## src/rtl/pqcuark_ntt_pkg.sv

```systemverilog
// Shared NTT datapath definitions: moduli, add/sub opcode and stage-1 payload.
package pqcuark_ntt_pkg;

  localparam int unsigned KYBER_Q_C     = 3329;
  localparam int unsigned DILITHIUM_Q_C = 8380417;
  localparam int unsigned LANE_W_C      = 16;
  localparam int unsigned WORD_W_C      = 32;

  typedef enum logic {
    OP_ADD = 1'b0,
    OP_SUB = 1'b1
  } addsub_op_e;

  // Raw adder/subtractor output awaiting modular correction.
  // flags[0]: carry/borrow of lane lo (or of the 32-bit word); flags[1]: lane hi.
  typedef struct packed {
    logic [WORD_W_C-1:0] raw;
    logic [1:0]          flags;
    logic                selKD;
    addsub_op_e          op;
  } addsub_s1_t;

endpackage

```

## src/rtl/mod_lane_correct.sv

```systemverilog
// Combinational final correction of one raw lane into [0,q).
// Add: subtract q when carry/sum reaches q. Sub: add q back when a borrow occurred.
module mod_lane_correct #(
  parameter int unsigned W = 16
) (
  input  logic [W-1:0] raw_i,
  input  logic         flag_i,
  input  logic         sub_i,
  input  logic [W-1:0] q_i,
  output logic [W-1:0] res_c_o
);

  // Select the corrected value; arithmetic wraps at the lane width.
  always_comb begin
    res_c_o = raw_i;
    if (sub_i) begin
      if (flag_i) res_c_o = raw_i + q_i;
    end else if ({flag_i, raw_i} >= {1'b0, q_i}) begin
      res_c_o = raw_i - q_i;
    end
  end

endmodule

```

## src/rtl/mod_addsub_pipe.sv

```systemverilog
// Two-stage pipelined modular add/sub: Kyber 2x16 (q=3329) or Dilithium 1x32 (q=8380417).
// Optional operand range check enabled by defining MOD_ADDSUB_RANGE_CHK_EN.
module mod_addsub_pipe
  import pqcuark_ntt_pkg::*;
(
  input  logic                clk_i,
  input  logic                rst_i,
  input  logic                valid_i,
  output logic                ready_o,
  input  logic                selKD_i,
  input  logic                op_i,
  input  logic [WORD_W_C-1:0] srcA_i,
  input  logic [WORD_W_C-1:0] srcB_i,
  output logic                valid_o,
  input  logic                ready_i,
  output logic [WORD_W_C-1:0] result_o
`ifdef MOD_ADDSUB_RANGE_CHK_EN
  ,
  output logic                range_err_o
`endif
);

  localparam logic [LANE_W_C-1:0] KQ_C = LANE_W_C'(KYBER_Q_C);
  localparam logic [WORD_W_C-1:0] DQ_C = WORD_W_C'(DILITHIUM_Q_C);

  logic                s1_valid_q, s1_valid_d;
  addsub_s1_t          s1_q, s1_d;
  logic                valid_q, valid_d;
  logic [WORD_W_C-1:0] result_q, result_d;

  logic                s2_free;
  logic                s1_adv;
  logic                in_fire;

  logic [LANE_W_C:0]   lo_raw, hi_raw;
  logic [WORD_W_C:0]   wd_raw;

  logic [LANE_W_C-1:0] hi_res;
  logic [WORD_W_C-1:0] sh_raw, sh_q, sh_res;
  logic [WORD_W_C-1:0] corr;

  // Handshake: combinational ready, no skid buffer.
  assign s2_free = !valid_q || ready_i;
  assign s1_adv  = s1_valid_q && s2_free;
  assign ready_o = !s1_valid_q || s2_free;
  assign in_fire = valid_i && ready_o;

  // Raw lane-isolated (Kyber) and full-width (Dilithium) add/sub with carry/borrow.
  always_comb begin
    lo_raw = '0;
    hi_raw = '0;
    wd_raw = '0;
    if (op_i) begin
      lo_raw = {1'b0, srcA_i[LANE_W_C-1:0]} - {1'b0, srcB_i[LANE_W_C-1:0]};
      hi_raw = {1'b0, srcA_i[WORD_W_C-1:LANE_W_C]} - {1'b0, srcB_i[WORD_W_C-1:LANE_W_C]};
      wd_raw = {1'b0, srcA_i} - {1'b0, srcB_i};
    end else begin
      lo_raw = {1'b0, srcA_i[LANE_W_C-1:0]} + {1'b0, srcB_i[LANE_W_C-1:0]};
      hi_raw = {1'b0, srcA_i[WORD_W_C-1:LANE_W_C]} + {1'b0, srcB_i[WORD_W_C-1:LANE_W_C]};
      wd_raw = {1'b0, srcA_i} + {1'b0, srcB_i};
    end
  end

  // Stage-1 next state: load on input transfer, empty when handed to stage 2.
  always_comb begin
    s1_valid_d = s1_valid_q;
    s1_d       = s1_q;
    if (in_fire) begin
      s1_valid_d = 1'b1;
      s1_d.selKD = selKD_i;
      s1_d.op    = addsub_op_e'(op_i);
      if (selKD_i) begin
        s1_d.raw   = {hi_raw[LANE_W_C-1:0], lo_raw[LANE_W_C-1:0]};
        s1_d.flags = {hi_raw[LANE_W_C], lo_raw[LANE_W_C]};
      end else begin
        s1_d.raw   = wd_raw[WORD_W_C-1:0];
        s1_d.flags = {1'b0, wd_raw[WORD_W_C]};
      end
    end else if (s1_adv) begin
      s1_valid_d = 1'b0;
    end
  end

  // Stage-1 registers.
  always_ff @(posedge clk_i or posedge rst_i) begin
    if (rst_i) begin
      s1_valid_q <= 1'b0;
      s1_q       <= '0;
    end else begin
      s1_valid_q <= s1_valid_d;
      s1_q       <= s1_d;
    end
  end

  // Shared corrector serves Kyber lane lo and the Dilithium word.
  assign sh_raw = s1_q.selKD ? {{LANE_W_C{1'b0}}, s1_q.raw[LANE_W_C-1:0]} : s1_q.raw;
  assign sh_q   = s1_q.selKD ? {{LANE_W_C{1'b0}}, KQ_C} : DQ_C;

  mod_lane_correct #(.W(LANE_W_C)) u_corr_hi (
    .raw_i   (s1_q.raw[WORD_W_C-1:LANE_W_C]),
    .flag_i  (s1_q.flags[1]),
    .sub_i   (s1_q.op == OP_SUB),
    .q_i     (KQ_C),
    .res_c_o (hi_res)
  );

  mod_lane_correct #(.W(WORD_W_C)) u_corr_sh (
    .raw_i   (sh_raw),
    .flag_i  (s1_q.flags[0]),
    .sub_i   (s1_q.op == OP_SUB),
    .q_i     (sh_q),
    .res_c_o (sh_res)
  );

  assign corr = s1_q.selKD ? {hi_res, sh_res[LANE_W_C-1:0]} : sh_res;

  // Stage-2 next state: capture corrected result, hold while downstream stalls.
  always_comb begin
    valid_d  = valid_q;
    result_d = result_q;
    if (s1_adv) begin
      valid_d  = 1'b1;
      result_d = corr;
    end else if (ready_i) begin
      valid_d  = 1'b0;
    end
  end

  // Stage-2 registers.
  always_ff @(posedge clk_i or posedge rst_i) begin
    if (rst_i) begin
      valid_q  <= 1'b0;
      result_q <= '0;
    end else begin
      valid_q  <= valid_d;
      result_q <= result_d;
    end
  end

  assign valid_o  = valid_q;
  assign result_o = result_q;

`ifdef MOD_ADDSUB_RANGE_CHK_EN
  logic rng_in, rng_s1_q, rng_s1_d, rng_s2_q, rng_s2_d;

  assign rng_in = selKD_i ?
                  ((srcA_i[LANE_W_C-1:0] >= KQ_C) || (srcA_i[WORD_W_C-1:LANE_W_C] >= KQ_C) ||
                   (srcB_i[LANE_W_C-1:0] >= KQ_C) || (srcB_i[WORD_W_C-1:LANE_W_C] >= KQ_C)) :
                  ((srcA_i >= DQ_C) || (srcB_i >= DQ_C));

  // Range flag travels with its operation through both stages.
  always_comb begin
    rng_s1_d = rng_s1_q;
    rng_s2_d = rng_s2_q;
    if (in_fire) rng_s1_d = rng_in;
    if (s1_adv)  rng_s2_d = rng_s1_q;
  end

  // Range flag registers.
  always_ff @(posedge clk_i or posedge rst_i) begin
    if (rst_i) begin
      rng_s1_q <= 1'b0;
      rng_s2_q <= 1'b0;
    end else begin
      rng_s1_q <= rng_s1_d;
      rng_s2_q <= rng_s2_d;
    end
  end

  assign range_err_o = rng_s2_q;
`endif

endmodule
```

## config.mk

```make
export PLATFORM = ihp-sg13g2
export DESIGN_NAME = mod_addsub_pipe
export DESIGN_NICKNAME = d
export VERILOG_FILES = /design/src/rtl/pqcuark_ntt_pkg.sv /design/src/rtl/mod_lane_correct.sv /design/src/rtl/mod_addsub_pipe.sv
export SDC_FILE = /design/constraint.sdc
export NUM_CORES = 1
export LEC_CHECK = 0
export BUFFER_PORTS_ARGS = -buffer_cell sg13g2_buf_2
export CAP_MARGIN = 20
export CORE_MARGIN = 20
export CORE_UTILIZATION = 41
export CTS_CLUSTER_SIZE = 7
export DETAILED_ROUTE_END_ITERATION = 6
export PLACE_DENSITY = 0.6
export SLEW_MARGIN = 20
export SYNTH_ARGS = -nofsm -noshare
export SYNTH_HDL_FRONTEND = slang
export SYNTH_HIERARCHICAL = 1
export SYNTH_SLANG_ARGS = --single-unit
export TNS_END_PERCENT = 5
```

## constraint.sdc

```tcl
create_clock -name clk_i -period 5.22 [get_ports clk_i]
set_clock_uncertainty 0.15 [all_clocks]
set_input_delay 0.261 -clock clk_i [delete_from_list [all_inputs] [get_ports clk_i]]
set_output_delay 0.261 -clock clk_i [all_outputs]
set_load 0.005 [all_outputs]
```

==> results of run 1 <==
metrics by stage:
stage	util (%)	area (sq um)	hold slack [ns]	setup slack, ns
floorplan	-	23500	0.110	2.10
global placement	44.2	23900	0.121	1.31
detailed placement	44.2	23900	0.127	1.25
CTS	45.7	24800	0.0319	1.41
global route	45.7	24800	0.0479	1.00
finish	45.7	24800	0.0500	1.33
cell families after synthesis:
family	Yosys count	share of synthesized area [%]
muxes	26	2.08
AOI/OAI and AO/OA	598	27.0
and+or+nand+nor	885	34.7
buffers and inverters	282	9.54
xor gates and xnor gates	180	11.5
other	2	0.0639
DFF	70	15.1
cell type report:
class,instances,area [sq um]
fillers,3509,29400
multi-input cells,1689,17100
flip-flops and latches,70,3430
repair buffers,239,1930
tie cells,118,856
clock buffers,17,749
inverters,118,644
clock inverters,10,54.4
state kept, by name, indices dropped and copies added (netlist names):
register and cells:
s1_valid_q 1, result_o 32, s1_q 36, valid_o 1
metal layers:
layer	GRT usage [%]	part of all wire, %
Metal2	21.1	51
Metal3	15.1	46
Metal4	0.0732	2.9
Metal5	0	0
cell usage after synthesis, types with 26 or more instances:
master / instances
a21oi_1: 208
nor2_1: 170
a221oi_1: 71
nand2b_1: 58
dfrbpq_1: 70
buf_1: 124
xor2_1: 52
inv_1: 117
nor3_1: 62
nor2b_1: 63
or2_1: 43
nand2_1: 207
o21ai_1: 208
nand3_1: 69
mux2_1: 26
nor4_1: 35
a21o_1: 57
and2_1: 70
xnor2_1: 128
a22oi_1: 52
worst paths after layout:
kind / to / from / cells after the start
max in group asynchronous: s1_q[13]$_DFFE_PP0P_ / rst_i / 5
min reg2reg: result_o[26]$_DFFE_PP0P_ / result_o[26]$_DFFE_PP0P_ / 2
max reg2reg: result_o[7]$_DFFE_PP0P_ / s1_q[1]$_DFFE_PP0P_ / 21
min: valid_o$_DFFE_PP0P_ / ready_i / 3
min in group asynchronous: result_o[16]$_DFFE_PP0P_ / rst_i / 2
max: result_o[7]$_DFFE_PP0P_ / s1_q[1]$_DFFE_PP0P_ / 21
worst max-delay path, stage by stage, from the launching register on:
cell and delay (ns):
dfrbpq_1 0.21, buf_1 0.15, buf_1 0.19, buf_1 0.19
buf_1 0.17, buf_1 0.15, inv_1 0.09, a221oi_1 0.17
nor2_1 0.08, a221oi_1 0.33, a22oi_1 0.25, a21o_1 0.21
a221oi_1 0.18, nor3_1 0.18, buf_2 0.14, buf_1 0.12
buf_1 0.16, buf_1 0.17, a221oi_1 0.18, a21oi_1 0.08
xor2_1 0.11, mux2_1 0.12
power groups by stage:
stage	Clock [mW]	Combinational, mW	Sequential [mW]
2_1_floorplan	0	1.31	1.05
3_3_place_gp	0	1.65	1.10
3_5_place_dp	0	1.67	1.10
4_1_cts	0.692	1.68	1.10
5_1_grt	0.718	1.89	1.12
6_report	0.677	1.69	1.09
what timing repair did:
action,CTS,global route
hold buffers,1,0
resized for setup,0,0
hold endpoints to repair,1,0
==> results by group, run 1 <==
Status
  • Status: finished with violations
  • Failing checks: max-fanout violations

Clock tree
  • Clock sink count: 70
  • Num CTS Buffers: 17
  • CTS Buffer Depth: 2
  • Clock root cell: buf_8
  • H-tree depth: 4
  • Post-CTS Setup Bufs: 0
  • CTS tree: built
  • Clk slew on worst S/H paths: ~0.03 ns
  • Worst skew pair latency: around 0.31 ns

Pwr
  • PwrDens: between 100 and 150 nW/um^2
  • Sequential power share: a little under a third
  • Logic pwr share: 48.9%
  • Pint: ~2.1 mW
  • Max rail drop VDD: a little over 3000 uV
  • Sw frac: between 30% and 40%
  • Switch Pwr: between 1 and 1.5 mW
  • Total design power: about 3.5 mW
  • Leak Pwr: approximately 1900 nW
  • Part of the power in the clock network: about 20%

STA
  • Crit path time final: about 4 ns
  • Part of the cycle the worst path needs: between 70% and 80%
  • Endpoints failing hold: 0
  • Slew @ Worst Pin: between 0.4 and 0.5 ns
  • Max Slew Vio Count: 0
  • Max-fanout violation count: 1
  • Final setup vio count: 0
  • Slew headroom: 81.6%
  • FMAX: around 0.26 GHz
  • Post-Route Setup TNS: 0 ns
  • RSZ-0062 raised after global routing: no

Floorplan
  • TAP cells: 0
  • Core footprint: between 50,000 and 60,000 sq um
  • Site Rows: roughly 60
  • Initial Utilization: 41.9%
  • Die ar.: 75,800 sq um
  • I/O Pins: roughly 100
  • Die height: between 200 and 300 um
  • Die X: 275 um

Routing
  • Vias: roughly 14,000
  • Vias per cell: 6.23
  • Metal3 Wirelength: 24,200 um
  • Routed Antenna Nets: 0
  • Metal4 wire length: around 1500 um
  • TritonRoute pass-1 iters: 4
  • Metal2 wire length: 26,400 um
  • Detailed-route wire length: ~52,000 um
  • WL per Instance: around 23 um
  • Initial drt markers: about 800
  • Drt drc: 0

GRT
  • Total track usage: a little under 9%
  • Number of global-route vias before repair: 13,600
  • Largest net degree at the start of global routing: 17
  • Initial antenna violation count: 0
  • Overflow after GRT: 0
  • First-pass GRT wire length: about 83,000 um

Place
  • Placed Cells: approximately 2,200
  • Routability Congestion: between 0.5 and 0.6
  • Post-detail-place hpwl: ~43,000 um
  • Port Buffers: about 100

Cells and area
  • ANT cells: 0
  • Most frequent cells in the layout: o21ai_1 (208), a21oi_1 (208), nand2_1 (207), nor2_1 (170), buf_1 (134)
  • Share of cells above drive strength 1: around 6.1%
  • Fin cells: 2,261
  • Area grow syn2layout: 9.06%
  • Nets: ~2,300

Yosys
  • Netlist cell types: 37
  • Seq cells post-synth: 70
  • Synth area leader: dfrbpq_1
  • Synth Flop Type: dfrbpq_1
  • Synth top area share: between 10% and 20%
  • Netlist Area Pre-Place: 22,700 sq um
  • Seq/Total Area, Yosys: roughly 15%
  • Ys Warns: 5
  • Synthesized instance count: 2,043
  • Area contributors post-synth: dfrbpq_1 (15%), a21oi_1 (8.3%), o21ai_1 (8.3%), xnor2_1 (8.2%), nand2_1 (6.6%)
  • Syn Area/Cell: between 10 and 15 sq um

Flow run
  • Max Cap Viol: 0

Worst setup path
  • Setup crit end kind: flop
  • Req. time, crit path: ~5.3 ns
  • Crit path arrival time: a little under 4 ns
  • CP startpoint kind: flop
  • CP Max Fanout: 8
  • Critical path type: reg2reg
  • Flop-to-flop setup slack: about 1.3 ns

Hold path
  • Hold/Removal Path Class: in2reg
(Power assumes the default switching activity.)
==> run 2, diff against run 1 <==
--- a/config.mk
+++ b/config.mk
@@ -5,13 +5,14 @@
 export SDC_FILE = /design/constraint.sdc
 export NUM_CORES = 1
 export LEC_CHECK = 0
+export ABC_AREA = 1
 export BUFFER_PORTS_ARGS = -buffer_cell sg13g2_buf_2
 export CAP_MARGIN = 20
 export CORE_MARGIN = 20
 export CORE_UTILIZATION = 41
 export CTS_CLUSTER_SIZE = 7
 export DETAILED_ROUTE_END_ITERATION = 6
-export PLACE_DENSITY = 0.6
+export PLACE_DENSITY = 0.61
 export SLEW_MARGIN = 20
 export SYNTH_ARGS = -nofsm -noshare
 export SYNTH_HDL_FRONTEND = slang
==> constraint.sdc (replaced) <==
create_clock -name clk_i -period 3.9 [get_ports clk_i]
set_clock_uncertainty 0.15 [all_clocks]
set_input_delay 0.195 -clock clk_i [delete_from_list [all_inputs] [get_ports clk_i]]
set_output_delay 0.195 -clock clk_i [all_outputs]
set_load 0.005 [all_outputs]
==> run 2 against run 1 <==
  * The flow still finishes with violations (max-fanout violations)
  * Register-to-register slack lost 0.77 ns
  * Sequential power grew 31%
  * Clock power grew 34%
  * Via count shrank 16%
  * Sequential cell count is the same
  * Combinational power grew 43%
  * Setup slack lost 0.77 ns
  * First-iteration DRC count shrank 32%
  * Final area shrank 10%
  * Critical path type unchanged
  * Critical endpoint is now result_o[31]$_DFFE_PP0P_
  * Highest routed layer is now Metal5
==> results by group, run 2 <==
Worst setup path
  • Crit path arrival time: 3.36 ns (-0.57 ns)
  • Setup crit end kind: flop
  • Delay-heaviest family, CP: simple AND/OR/NAND/NOR gates
  • Most common cell on crit path: nand2_1
  • Worst Path Buf+Inv: 1 (-9)
  • CP startpoint kind: flop
  • Req. time, crit path: 3.92 ns (-1.35 ns)
  • Critical Path Max Stage Delay: 0.19 ns (-0.14 ns)
  • CP max stage cell: dfrbpq_1
  • Critical path type: reg2reg
  • CP Max Fanout: 4 (-4)

Flow run
  • Max Cap Viol: 0 (unchanged)

Yosys
  • Synth area leader: dfrbpq_1
  • Share of synthesized area spent on multiplexers: 1.46% (-0.61 points)
  • Netlist cell types: 38 (+2.7%)
  • Netlist Area Pre-Place: 19,800 sq um (-13%)
  • Seq/Total Area, Yosys: 17.3% (+2.2 points)
  • Post-synthesis simple-gate area fraction: 41.5% (+6.8 points)
  • Ys Warns: 5 (unchanged)
  • Seq cells post-synth: 70 (unchanged)
  • Synth top area share: 17.3% (+2.2 points)
  • Count leader, synth: nand2_1
  • Synthesized instance count: 1,889 (-7.5%)
  • Syn Area/Cell: 10.5 sq um (-5.6%)
  • Synth Flop Type: dfrbpq_1
  • Largest family of logic cells by synthesized area: simple AND/OR/NAND/NOR gates
  • Commonest cells in the netlist: nand2_1 (323), nor2_1 (265), inv_1 (220)
  • Area fraction in compound gates after synthesis: 16.8% (-10 points)
  • Area contributors post-synth: dfrbpq_1 (17%), nand2_1 (12%), nor2_1 (9.7%), xnor2_1 (9.1%), a21oi_1 (8.6%)
  • Post-synthesis xor/xnor area fraction: 11.2% (-0.30 points)

Clock tree
  • Worst skew pair latency: 0.30 ns (about the same)
  • Clk slew on worst S/H paths: 0.03 ns (about the same)
  • CTS tree: built
  • Clock root cell: buf_8
  • Post_cts resized: 0 (unchanged)
  • Num CTS Buffers: 17 (unchanged)
  • H-tree depth: 4 (unchanged)
  • CTS Buffer Depth: 2 (unchanged)
  • Clock sink count: 70 (unchanged)

STA
  • Endpoints failing hold: 0 (unchanged)
  • Slew headroom: 86.7% (+5.0 points)
  • WHS: 0.0457 ns (-0.00431 ns)
  • RSZ-0062 raised after global routing: no
  • Final setup vio count: 0 (unchanged)
  • Part of the cycle the worst path needs: 85.5% (+11 points)
  • Post-Route Setup TNS: 0 ns (unchanged)
  • FMAX: 0.300 GHz (+16%)
  • Slew @ Worst Pin: 0.335 ns (-0.126 ns)
  • Max Slew Vio Count: 0 (unchanged)
  • Post-route worst setup slack: 0.564 ns (-0.771 ns)
  • Crit path time final: 3.34 ns (-0.549 ns)
  • Max-fanout violation count: 1 (unchanged)

Floorplan
  • Die ar.: 67,500 sq um (-11%)
  • Site Rows: 57 (-6.6%)
  • Die X: 260 um (-5.6%)
  • Die height: 260 um (-5.6%)
  • Initial Utilization: 41.9% (about the same)
  • I/O Pins: 104 (unchanged)
  • Core footprint: 47,300 sq um (-13%)
  • TAP cells: 0 (unchanged)

Place
  • Placed Cells: 2,131 (-4.6%)
  • Pre-CTS setup slack: 0.403 ns (-0.852 ns)
  • Placed Area: 21,400 sq um (-11%)
  • Port Buffers: 103 (unchanged)
  • Post-detail-place hpwl: 36,700 um (-15%)
  • Routability Congestion: 0.524 (-0.42%)

GRT
  • Number of global-route vias before repair: 11,700 (-14%)
  • GR peak layer: Metal2
  • Total track usage: 8.37% (-0.54 points)
  • Overflow after GRT: 0 (unchanged)
  • Global Route Metal4 Usage: 0.0318% (-0.041 points)
  • First-pass GRT wire length: 68,800 um (-17%)
  • Initial antenna violation count: 0 (unchanged)
  • Metal3 usage: 14.9% (-0.16 points)
  • Metal2 usage: 18.8% (-2.3 points)
  • Largest net degree at the start of global routing: 17 (unchanged)

Routing
  • Vias: 11,800 (-16%)
  • Routed Antenna Nets: 0 (unchanged)
  • Initial drt markers: 543 (-32%)
  • Detailed-route wire length: 43,200 um (-17%)
  • TritonRoute pass-1 iters: 5 (+1)
  • WL per Instance: 20.0 um (-13%)
  • Vias per cell: 5.47 (-12%)
  • Drt drc: 0 (unchanged)

Status
  • Status: finished with violations
  • Failing checks: max-fanout violations

Cells and area
  • Post-layout instance area: 22,300 sq um (-10%)
  • Most frequent cells in the layout: nand2_1 (323), nor2_1 (265), inv_1 (230), a21oi_1 (188), nand2_2 (132)
  • ANT cells: 0 (unchanged)
  • Biggest register: s1_q
  • Commonest non-fill, non-tap cell in the layout: nand2_1
  • Share of cells above drive strength 1: 15.2% (+9.1 points)
  • Nets: 2,223 (-4.3%)
  • Area grow syn2layout: 12.3%
  • Max FFs per register: 36 (unchanged)
  • Fin cells: 2,161 (-4.4%)

Pwr
  • Max rail drop VDD: 6660 uV (+120%)
  • PwrDens: 214 nW/um^2 (+53%)
  • Leak Pwr: 1620 nW (-15%)

Hold path
  • Hold/Removal Path Class: in2reg
## run 2: cell types whose count changed after synthesis, sizes merged, moves of 57 or more
| cell | before | now |
|---|---|---|
| inv | 118 | 255 |
| buf | 164 | 63 |
| o21ai | 208 | 114 |
| a221oi | 71 | 2 |
| nand2 | 207 | 455 |
| and2 | 70 | 4 |
| nor2 | 172 | 281 |
| nor3 | 66 | 9 |
## run 2: area by class of cell
type | count | area (sq um)
Clock buffer | 17 | 749
Clock inverter | 10 | 54.4
Fill cell | 3168 | 25000
Inverter | 255 | 1500
Multi-Input combinational cell | 1499 | 14100
Sequential cell | 70 | 3430
Tie cell | 102 | 740
Timing Repair Buffer | 208 | 1720
## run 2: cell families (layout without fill, tap and decap cells)
family,count (synthesis),after routing
flops,70,70
buf+inv,318,490
other cells,2,102
simple gates,982,982
mux,16,16
xor+xnor,153,153
compound gates,348,348
## run 2: power breakdown
part           switching [mW]  internal, mW  total (mW)
sequential              0.130          1.30        1.43
combinational            1.45         0.969        2.42
clock                   0.286         0.622       0.908
total                    1.86          2.89        4.76
## run 2: routing by layer
metal   wire [um]  part of all wire, %
Metal5        130                 0.30
Metal4       1170                  2.7
Metal3      21200                   49
Metal2      20600                   48
## run 2: metrics by stage
stage / util, % / power [mW]
CTS: 47.1 / 4.78
floorplan: - / 3.26
global placement: 45.3 / 3.83
finish: 47.1 / 4.76
global route: 47.1 / 5.13
detailed placement: 45.3 / 3.85
## run 2: tightest hold or removal path, cell delays in order
cell	delay (ns)
buf_2	0.08
o21ai_1	0.09
nand3_1	0.06
o21ai_1	0.04
## run 2: path summary, 6_finish.rpt
kind / from / to / slack, ns / cells after the start
worst max-delay path: s1_q[5]$_DFFE_PP0P_ / result_o[31]$_DFFE_PP0P_ / 0.56 / 41
worst min-delay path: srcB_i[16] / s1_q[20]$_DFFE_PP0P_ / 0.05 / 4
worst max register to register: s1_q[5]$_DFFE_PP0P_ / result_o[31]$_DFFE_PP0P_ / 0.56 / 41
worst min register to register: result_o[16]$_DFFE_PP0P_ / result_o[16]$_DFFE_PP0P_ / 0.15 / 2
max in group asynchronous: rst_i / result_o[31]$_DFFE_PP0P_ / 2.66 / 5
min in group asynchronous: rst_i / result_o[8]$_DFFE_PP0P_ / 0.11 / 2
## run 2: what timing repair did
item	CTS	global route
setup buffers	0	0
hold endpoints to repair	3	0
hold buffers	3	0
==> run 3, diff against run 2 <==
--- a/config.mk
+++ b/config.mk
@@ -7,12 +7,11 @@
 export LEC_CHECK = 0
 export ABC_AREA = 1
 export BUFFER_PORTS_ARGS = -buffer_cell sg13g2_buf_2
-export CAP_MARGIN = 20
+export CAP_MARGIN = 10
 export CORE_MARGIN = 20
 export CORE_UTILIZATION = 41
 export CTS_CLUSTER_SIZE = 7
 export DETAILED_ROUTE_END_ITERATION = 6
-export PLACE_DENSITY = 0.61
 export SLEW_MARGIN = 20
 export SYNTH_ARGS = -nofsm -noshare
 export SYNTH_HDL_FRONTEND = slang
==> run 3 against run 2 <==
  * The flow still finishes with violations (max-fanout violations)
  * Critical path depth unchanged
  * Clock power down 0.8%
  * Final cell count down 0.14%
  * Fmax shrank 1.8%
  * Sequential cell count is the same
  * Die area stayed put
  * Largest cell class unchanged
==> results by group, run 3 (synthesis gave the netlist of run 2 again) <==
Routing
  • WL per Instance: 20.4 um (+2.3%)
  • Vias per cell: 5.54 (+1.2%)
  • TritonRoute pass-1 iters: 4 (-1)
  • Initial drt markers: 638 (+17%)
  • Routed Antenna Nets: 0 (unchanged)
  • Detailed-route wire length: 44,100 um (+2.1%)
  • Drt drc: 0 (unchanged)
  • Vias: 12,000 (+1.0%)

Floorplan
  • Core footprint: 47,300 sq um (unchanged)
  • I/O Pins: 104 (unchanged)
  • Die height: 260 um (unchanged)
  • Site Rows: 57 (unchanged)
  • TAP cells: 0 (unchanged)
  • Die ar.: 67,500 sq um (unchanged)
  • Die X: 260 um (unchanged)
  • Initial Utilization: 41.9% (unchanged)

Cells and area
  • ANT cells: 0 (unchanged)
  • FILL cells: 3,158 (-0.32%)
  • Commonest non-fill, non-tap cell in the layout: nand2_1
  • Area grow syn2layout: 12.1%
  • Max FFs per register: 36 (unchanged)
  • Area of the multi-input gates: 14,100 sq um (unchanged)
  • Biggest register: s1_q
  • Nets: 2,220 (-0.13%)
  • Register area: 3430 sq um (unchanged)
  • Share of cells above drive strength 1: 15.3% (+0.068 points)
  • Most frequent cells in the layout: nand2_1 (323), nor2_1 (265), inv_1 (230), a21oi_1 (188), nand2_2 (132)

GRT
  • Number of global-route vias before repair: 11,800 (+1.3%)
  • First-pass GRT wire length: 70,900 um (+3.0%)
  • Overflow after GRT: 0 (unchanged)
  • Total track usage: 8.63% (+0.26 points)
  • Largest net degree at the start of global routing: 17 (unchanged)
  • Initial antenna violation count: 0 (unchanged)

Pwr
  • PwrDens: 215 nW/um^2 (+0.69%)
  • Leak Pwr: 1630 nW (about the same)
  • Max rail drop VDD: 4480 uV (-33%)

Worst setup path
  • Most common cell on crit path: nand2_2
  • CP startpoint kind: flop
  • Setup crit end kind: flop
  • CP max stage cell: dfrbpq_1
  • CP Max Fanout: 8 (+4)
  • Critical path type: reg2reg
  • Critical Path Max Stage Delay: 0.24 ns (+0.05 ns)
  • Crit path arrival time: 3.43 ns (+0.07 ns)
  • Req. time, crit path: 3.93 ns (about the same)

Status
  • Failing checks: max-fanout violations
  • Status: finished with violations

Place
  • Routability Congestion: 0.535 (+1.9%)
  • Port Buffers: 103 (unchanged)
  • Post-detail-place hpwl: 37,500 um (+2.3%)

Hold path
  • Hold/Removal Path Class: in2reg

STA
  • Slew @ Worst Pin: 0.433 ns (+0.0981 ns)
  • WHS: 0.0260 ns (-0.0197 ns)
  • Part of the cycle the worst path needs: 87.1% (+1.6 points)
  • Post-Route Setup TNS: 0 ns (unchanged)
  • Crit path time final: 3.40 ns (+0.0613 ns)
  • RSZ-0062 raised after global routing: no
  • FMAX: 0.294 GHz (-1.8%)
  • Max Slew Vio Count: 0 (unchanged)
  • Slew headroom: 82.7% (-3.9 points)
  • Endpoints failing hold: 0 (unchanged)
  • Final setup vio count: 0 (unchanged)
  • Max-fanout violation count: 1 (unchanged)

Clock tree
  • H-tree depth: 4 (unchanged)
  • Post_cts resized: 0 (unchanged)
  • CTS Buffer Depth: 2 (unchanged)
  • Clk slew on worst S/H paths: 0.03 ns (about the same)
  • Num CTS Buffers: 17 (unchanged)
  • Clock sink count: 70 (unchanged)
  • CTS tree: built
  • Worst skew pair latency: 0.31 ns (about the same)
  • Clock root cell: buf_8

Flow run
  • Max Cap Viol: 0 (unchanged)
[run 3: cell count changes in the layout (fill, tap and decap cells not counted)]
cell,change
buf_1,-2
dlygate4sd3_1,-2
buf_2,+1
[run 3: path summary, 6_finish.rpt]
check | slack, ns | start | end | depth (start not counted)
worst max-delay path | 0.50 | s1_q[4]$_DFFE_PP0P_ | result_o[30]$_DFFE_PP0P_ | 41
worst min-delay path | 0.03 | selKD_i | s1_q[31]$_DFFE_PP0P_ | 3
worst max register to register | 0.50 | s1_q[4]$_DFFE_PP0P_ | result_o[30]$_DFFE_PP0P_ | 41
worst min register to register | 0.16 | result_o[18]$_DFFE_PP0P_ | result_o[18]$_DFFE_PP0P_ | 2
max in group asynchronous | 2.67 | rst_i | result_o[3]$_DFFE_PP0P_ | 5
min in group asynchronous | 0.10 | rst_i | s1_q[20]$_DFFE_PP0P_ | 2
[run 3: per-stage QoR]
step	cell area (sq um)	setup slack (ns)	power, mW	instances	util [%]
after floorplan	20500	0.961	3.26	1989	-
after global placement	21400	0.512	3.83	2130	45.3
after detailed placement	21400	0.386	3.86	2130	45.3
after CTS	22200	0.532	4.78	2158	47.0
after global routing	22200	0.197	5.14	2158	47.0
final	22200	0.502	4.78	2158	47.0
[run 3: area by class of cell]
| type | instances | area share, % |
|---|---|---|
| repair buffers | 205 | 7.59 |
| inverters | 255 | 6.76 |
| tie cells | 102 | 3.33 |
| clock buffers | 17 | 3.37 |
| multi-input cells | 1499 | 63.3 |
| flip-flops and latches | 70 | 15.4 |
| clock inverters | 10 | 0.245 |
[run 3: worst max-delay path, delay by kind of cell, from the launching register on]
kind	cells	cell delay [ns]
AO/OA/AOI/OAI	4	0.37
AND/OR/NAND/NOR	34	2.15
buffers and inverters	3	0.38
flip-flops	1	0.24
[run 3: power by group]
group          internal [mW]  switching (mW)
clock                  0.622           0.278
sequential              1.30           0.147
combinational          0.968            1.46
[run 3: layer usage]
| layer | part of all wire (%) | wire (um) | GRT usage [%] | vias to the layer above |
|---|---|---|---|---|
| Metal1 | - | - | - | 6429 |
| Metal2 | 49 | 21600 | 20.0 | 5306 |
| Metal3 | 48 | 21200 | 14.9 | 219 |
| Metal4 | 2.9 | 1280 | 0.102 | 0 |
| Metal5 | 0 | 0 | 0 | - |
[run 3: repair_timing]
action / 4_1_cts / 5_1_grt
setup buffers: 0 / 0
hold endpoints to repair: 2 / 0
hold buffers: 1 / 0
endpoints found under the setup margin: 0 / 0
